File: src/rtl/dual_issue_dispatcher.sv
// dual_issue_dispatcher: instruction FIFO issuing one (unified) or up to two independent (split) instructions per cycle.
module dual_issue_dispatcher #(
  parameter int DEPTH = 4
) (
  input  logic                       clk,
  input  logic                       rst_n,
  input  logic                       mode,
  input  logic                       in_valid,
  input  logic [31:0]                in_instr,
  output logic                       in_ready,
  input  logic                       stall,
  input  logic                       flush,
  output logic                       validA,
  output logic                       validB,
  output logic [31:0]                instrA,
  output logic [31:0]                instrB,
  output logic [6:0]                 opcodeA,
  output logic [6:0]                 opcodeB,
  output logic [2:0]                 funct3A,
  output logic [2:0]                 funct3B,
  output logic [6:0]                 funct7A,
  output logic [6:0]                 funct7B,
  output logic [$clog2(DEPTH):0]     count
);
  localparam int AW = $clog2(DEPTH);
  localparam int CW = AW + 1;
  logic [31:0] mem [DEPTH];
  logic [AW-1:0] rd_ptr, wr_ptr;
  logic [31:0] h0, h1;
  logic push, pair, hazard;
  logic [CW-1:0] pops;
  function automatic logic alu_op(input logic [6:0] op);
    return op inside {7'b0110011, 7'b0010011, 7'b0000011, 7'b0100011};
  endfunction
  function automatic logic writes_rd(input logic [6:0] op);
    return op inside {7'b0110011, 7'b0010011, 7'b0000011};
  endfunction
  function automatic logic uses_rs2(input logic [6:0] op);
    return op inside {7'b0110011, 7'b0100011};
  endfunction
  assign h0 = mem[rd_ptr];
  assign h1 = mem[rd_ptr + AW'(1)];
  assign in_ready = count < CW'(DEPTH);
  assign push = in_valid && in_ready && !flush;
  // RAW: H1 may not read a register H0 is about to write
  assign hazard = writes_rd(h0[6:0]) && h0[11:7] != 5'd0 &&
                  (h1[19:15] == h0[11:7] || (uses_rs2(h1[6:0]) && h1[24:20] == h0[11:7]));
  assign pair = !mode && count >= CW'(2) && alu_op(h0[6:0]) && alu_op(h1[6:0]) && !hazard;
  assign pops = (stall || flush || count == '0) ? '0 : pair ? CW'(2) : CW'(1);
  always_ff @(posedge clk) begin
    if (push) mem[wr_ptr] <= in_instr;
  end
  always_ff @(posedge clk or negedge rst_n) begin
    if (!rst_n) begin
      count  <= '0;
      rd_ptr <= '0;
      wr_ptr <= '0;
      validA <= 1'b0;
      validB <= 1'b0;
      instrA <= '0;
      instrB <= '0;
    end else if (flush) begin
      count  <= '0;
      rd_ptr <= '0;
      wr_ptr <= '0;
      validA <= 1'b0;
      validB <= 1'b0;
      instrA <= '0;
      instrB <= '0;
    end else begin
      count  <= count + CW'(push) - pops;
      wr_ptr <= push ? wr_ptr + AW'(1) : wr_ptr;
      rd_ptr <= rd_ptr + AW'(pops);
      if (!stall) begin
        validA <= count != '0;
        instrA <= count != '0 ? h0 : '0;
        validB <= pair;
        instrB <= pair ? h1 : '0;
      end
    end
  end
  assign opcodeA = instrA[6:0];
  assign opcodeB = instrB[6:0];
  assign funct3A = instrA[14:12];
  assign funct3B = instrB[14:12];
  assign funct7A = instrA[31:25];
  assign funct7B = instrB[31:25];
endmodule

File: config.mk
export PLATFORM = asap7
export DESIGN_NAME = dual_issue_dispatcher
export DESIGN_NICKNAME = d
export VERILOG_FILES = /design/src/rtl/dual_issue_dispatcher.sv
export SDC_FILE = /design/constraint.sdc
export NUM_CORES = 1
export LEC_CHECK = 0
export ABC_CLOCK_PERIOD_IN_PS = 600
export BUFFER_PORTS_ARGS = -buffer_cell BUFx4_ASAP7_75t_R
export CORE_AREA = 1 1 16.1 27.5
export CORNER = BC
export CTS_CLUSTER_SIZE = 28
export DETAILED_ROUTE_END_ITERATION = 7
export DIE_AREA = 0 0 17.1 28.5
export HOLD_SLACK_MARGIN = 6.0
export PLACE_DENSITY = 0.65
export SYNTH_ARGS = -nofsm -noshare
export SYNTH_HDL_FRONTEND = slang
export SYNTH_SLANG_ARGS = --single-unit
File: constraint.sdc
# times in ps, capacitances in fF
create_clock -name clk -period 600 [get_ports clk]
set_input_delay 120 -clock clk [delete_from_list [all_inputs] [get_ports clk]]
set_output_delay 120 -clock clk [all_outputs]
set_load 2 [all_outputs]
# --- Yosys cells after proc, flatten, opt, wreduce, memory -nomap -nowiden ---
# Memories as Yosys holds them, arrays and structs flattened.
# Index checks and enable logic that the tools add are counted.
classes:
  n_reduce_logical: 23
  n_mux: 18
  eq_ne: 11
  n_addsub: 5
  order_cmp: 2
op_table:
  columns: ["operator", "n"]
  rows:
  - ["32-bit two-way mux", 6]
  - ["7-bit by 6-bit == test with 1-bit output (second input constant)", 4]
  - ["7-bit by 2-bit == test with 1-bit output (second input constant)", 2]
  - ["7-bit by 5-bit == test with 1-bit output (second input constant)", 2]
  - ["5-bit == test", 2]
  - ["2-bit two-way mux", 5]
  - ["1-bit logical AND", 9]
  - ["4-bit nonzero test", 2]
  - ["1-bit two-way mux", 6]
  - ["3-bit nonzero test", 2]
  - ["5-bit nonzero test", 1]
  - ["2-bit by 1-bit adder with 2-bit output (second input constant)", 2]
  - ["2-bit nonzero test", 2]
  - ["3-bit by 1-bit adder with 3-bit output", 1]
  - ["3-bit by 2-bit greater-or-equal comparator with 1-bit output (second input constant)", 1]
  - ["1-bit zero test", 3]
  - ["3-bit zero test", 1]
  - ["1-bit logical OR", 3]
  - ["3-bit < comparator (second input constant)", 1]
  - ["3-bit two-way mux", 1]
  - ["3-bit by 2-bit subtractor with 3-bit output", 1]
  - ["2-bit adder", 1]
  - ["2-bit by 1-bit inequality test with 1-bit output (second input constant)", 1]
totals:
  ram_bits: 128
  memories: 1
  word_cells: 67
  out_inout_bits: 104
  inputBits: 38
  regBits: 73
mem_list:
  columns: ["name", "words", "width", "read_ports", "rd_ports_with_merged_regs", "write_ports", "line", "source"]
  rows:
  - ["mem", 4, 32, 2, 0, 1, "27", "logic [31:0] mem [DEPTH];"]

# --- Longest topological paths before layout ---
# An unclocked memory read counts as a cell.
logic_depth:
  ltp_word: 13
  depth_mapped: 16
  ltp_nobuf: 13

# --- Least setup slack after synthesis ---
# OpenSTA, ideal clock, no wires.
synth_path:
  path_kind: "in2reg"
  start: "in flush"
  end: "reg count[2]"
  cell_stages: 13
  setup_slack_ps: 229.5
  n_path_buf: 2
  setup_ps: 15.1
  t_required_ps: 584.9
  t_arrival_ps: 355.4
  path_cell_list: "BUFx2 -> OR2x2 -> AO21x1 -> BUFx2 -> INVx1 -> AND2x4 -> NAND2x2 -> XNOR2x1 -> FAx1 -> XOR2x2 -> OR2x2 -> AO211x2 -> OAI21x1"
synth_via:
  elab_chain_len: 5
  word_cells_on_any_way: 8
synth_rtl:
  columns: ["item", "line", "source"]
  rows:
  - ["from (decl)", "12", "input logic flush,"]
  - ["1-bit zero test or 1-bit logical OR (tied branches)", "44, 49", null]
  - ["1-bit logical AND or 1-bit logical OR (tied branches)", "44, 49", null]
  - ["3-bit by 1-bit adder with 3-bit output or 2-bit two-way mux (tied branches)", "71, 49", null]
  - ["3-bit by 2-bit subtractor with 3-bit output", "71", "count <= count + CW'(push) - pops;"]
  - ["3-bit two-way mux (*)", "62", "end else if (flush) begin"]
  - ["to (signal assigned)", "71", null]
  - ["to (decl)", "23", "output logic [$clog2(DEPTH):0] count"]
# Mark *: on every way between the ends. The rest lies on a longest branch, timed or not.
# A chain may end at the register's enable or synchronous reset.

# --- Worst setup path after layout ---
layout_path:
  start: "reg rd_ptr[0]"
  end: "reg count[2]"
layout_via:
  elab_chain_len: 13
  word_cells_on_any_way: 29
layout_rtl:
  columns: ["item", "line", "source"]
  rows:
  - ["from (decl)", "28", "logic [AW-1:0] rd_ptr, wr_ptr;"]
  - ["from (signal assigned)", "73", "rd_ptr <= rd_ptr + AW'(pops);"]
  - ["2-bit by 1-bit adder with 2-bit output", "42", "assign h1 = mem[rd_ptr + AW'(1)];"]
  - ["memory read 4 x 32 bit (*)", null, null]
  - ["7-bit by 6-bit == test with 1-bit output", "33, 39", null]
  - ["2-bit nonzero test", "39", "return op inside {7'b0110011, 7'b0100011};"]
  - ["1-bit logical AND", "47", "(h1[19:15] == h0[11:7] || (uses_rs2(h1[6:0]) && h1[24:20] == h0[11:7]));"]
  - ["1-bit logical OR", "47", null]
  - ["1-bit logical AND", "46", "assign hazard = writes_rd(h0[6:0]) && h0[11:7] != 5'd0 &&"]
  - ["1-bit zero test", "48", "assign pair = !mode && count >= CW'(2) && alu_op(h0[6:0]) && alu_op(h1[6:0]) && !hazard;"]
  - ["1-bit logical AND (*)", "48", null]
  - ["2-bit two-way mux (*) (2 in series)", "49", "assign pops = (stall || flush || count == '0) ? '0 : pair ? CW'(2) : CW'(1);"]
  - ["3-bit by 2-bit subtractor with 3-bit output (*)", "71", null]
  - ["3-bit two-way mux (*)", "62", null]
# Marks and branches as above.

==> metrics.md <==
| Metric | Value |
|---|---|
| Fin crit period | roughly 500 ps |
| Hold crit path type | flip-flop to flip-flop |
| Number of global-route vias before repair | 9,005 |
| Power, Total | 0.00244 W |
| Worst-path clk slew | approximately 12 ps |
| Buffer levels on the longest clock path | 2 |
| Crit. End Element | flip-flop |
| Pwr dens | 14,400 nW/um^2 |
| Rows | 97 |
| Residual DRC | 0 |
| Initial Util | 37.6% |
| RSZ-0062 raised after global routing | no |
| CTS tree | built |
| Final setup margin | 105 ps |
| Clock Latency Late Sink | 64 ps |
| Final number of setup-violating endpoints | 0 |
| CORE AREA | 395 sq um |
| Maximum vdd drop | 4.05 mV |
| Critical path launch point type | flip-flop |
| GRT overflow | 0 |
| Antenna Nets Post-Route | 0 |
| Routability Congestion | roughly 0.58 |
| First-pass GRT wire length | 5.02 mm |
| Setup Buffers After CTS | 0 |
| Fraction of layout instances using a drive strength above 1 | 25.9% |
| Post-synth cell types | 38 |
| Commonest register cell after synthesis | DFFHQNx1 |
| Dpl ws | about 140 ps |
| Max incr delay on CP | slightly below 60 ps |
| Largest net degree at the start of global routing | ~130 |
| Area leader, netlist | DFFHQNx1 |
| Count leader, synth | AO21x1 |
| M3 wire len | ~1.6 mm |
| Final Skew | 9.42 ps |
| IO buf count | around 140 |
| Fmax | 2020 MHz |
| CP arrival | 538 ps |
| CTS Hold Buffers Added | 0 |
| Setup TNS | 0 ps |
| Avg Vias per Cell | 6.90 |
| Die Span X | 17.1 um |
| Status | completed |
| WL/cell | 2.23 um |
| Crit path top cell by count | XOR2x2 |
| Final Non-Filler Cells | 1,457 |
| Synth top area share | 25.1% |
| Final Max Slew Viols | 0 |
| Worst slew pin tran | 262 ps |
| GRT Total Usage | ~8.1% |
| Area growth syn-to-layout | 14.3% |
| Uppermost layer routed | M5 |
| CTS H-tree lvls | 4 |
| Detailed Place HPWL | 2.36 mm |
| Vias | 10,100 |
| Number of synthesized register bits | just under 200 |
| DIE HEIGHT | ~29 um |
| Diodes inserted | 0 |
| Critical Path, Cell by Cell | BUFx6f, OA211x2, NOR2x1, XOR2x2, OR5x1, AO21x1, BUFx3, NAND2x2, XNOR2x1, FAx1, XOR2x2, OR2x2, AO211x2, OAI21x1 |
| Area contributors post-synth | DFFHQNx1, DFFASRHQNx1, AO21x1 |
| Routed length on M4 | 273 um |
| Post-Synthesis Cell Area | 149 sq um |
| Placed insts | 1,425 |
| Fin crit share | 82.4% |
| Post-synth ARST share | 34.7% |
| Die ar. | slightly below 500 sq um |
| CTS root buf | BUFx8 |
| Slowest cell on crit path | OA211x2 |
| Final core utilization | 43.0% |
| Max-slew headroom | 18.3% |
| IO Pins | 142 |
| Max-cap viol count | 0 |
| Total CTS buffers | 17 |
| Worst setup path class | flip-flop to flip-flop |
| Syn_area_per_cell | 0.130 sq um |
| CP required | 643 ps |
| First-pass DRT Iterations | 4 |
| Worst-path fanout max | 128 |
| Wire length on M2 | 1.26 mm |
| Post-synth top cells | AO21x1, NOR2x1, DFFHQNx1 |
| Fin nets | between 1,000 and 1,500 |
| Routed WL | 3.25 mm |
| Final Hold Viols | 0 |
| Starting DRT DRC Count | 235 |
| Synth Warn # | 1 |
| Leak Pwr | ~97 nW |
| Post-CTS resize count | 0 |
| Seq/Total Area, Yosys | ~42% |
| Clock sink count | 196 |
| Post-synthesis cell count | around 1,100 |
[final timing paths]
check | from | end | slack [ps] | cells past startpoint
min | instrB[16] | instrB[16] | 40 | 1
min in group asynchronous | rst_n | instrA[13] | 72 | 1
min reg2reg | instrB[16] | instrB[16] | 40 | 1
max in group asynchronous | rst_n | instrA[27] | 475 | 1
max reg2reg | rd_ptr[0] | count[2] | 105 | 14
max | rd_ptr[0] | count[2] | 105 | 14
[stage by stage]
step | hold slack (ps) | cell area [sq um]
floorplan | 37.2 | 152
global placement | 39.5 | 162
detailed placement | 40.1 | 162
CTS | 40.4 | 170
global route | 41.1 | 170
finish | 40.1 | 170
[report_power, final]
part           switching, W  internal, W
sequential         0.000193     0.000761
clock              0.000200     0.000348
combinational      0.000432     0.000506
[cell type report]
class,count,area (sq um)
clock inverters,6,0.437
flip-flops and latches,196,63.1
well taps,194,5.66
multi-input cells,695,70.1
repair buffers,141,14.5
inverters,125,5.48
fillers,1948,225
clock buffers,26,7.22
tie cells,74,3.24
[metal layers]
layer	vias to the layer above	track usage, %
M4	60	2.58
M6	0	0
M5	0	2.17
M7	-	0
M1	3937	-
M2	5503	18.2
M3	557	16.6
[worst max-delay path: cells and delay by family, from the launching register on]
| family | cells | cell delay [ps] |
|---|---|---|
| buffers and inverters | 2 | 64 |
| DFF | 1 | 48 |
| AOI/OAI and AO/OA | 4 | 100 |
| adders and majority gates | 1 | 18 |
| and+or+nand+nor | 4 | 108 |
| xor gates and xnor gates | 3 | 70 |
[sequential cells by signal (all words and copies together) (netlist names)]
register / cells
count: 3
instrA: 32
instrB: 27
mem: 128
rd_ptr: 2
validA: 1
validB: 1
wr_ptr: 2
[placed cells by master, fill, tap and decap left out, types with 9 or more instances in the layout]
| cell type | n |
|---|---|
| BUFx4 | 135 |
| BUFx16f | 16 |
| AO33x2 | 18 |
| OA211x2 | 56 |
| AND2x2 | 20 |
| NOR2x1 | 176 |
| DFFHQNx1 | 128 |
| NAND2x1 | 63 |
| OAI21x1 | 24 |
| AO221x1 | 9 |
| OR2x2 | 24 |
| AO211x2 | 13 |
| AO21x1 | 194 |
| DFFASRHQNx1 | 68 |
| AND3x1 | 12 |
| INVx1 | 124 |
| TIEHIx1 | 68 |
| OAI22x1 | 21 |
| AO32x1 | 15 |
[kinds of logic after synthesis]
family	count (synthesis)	synth area share (%)
AO/OA/AOI/OAI	364	26.8
AND/OR/NAND/NOR	319	19.0
buffers and inverters	251	10.3
flip-flops	196	42.5
XOR/XNOR	11	1.20
other	2	0.0589
adder cells (fa/ha/maj)	1	0.137
(Power assumes the default switching activity.)
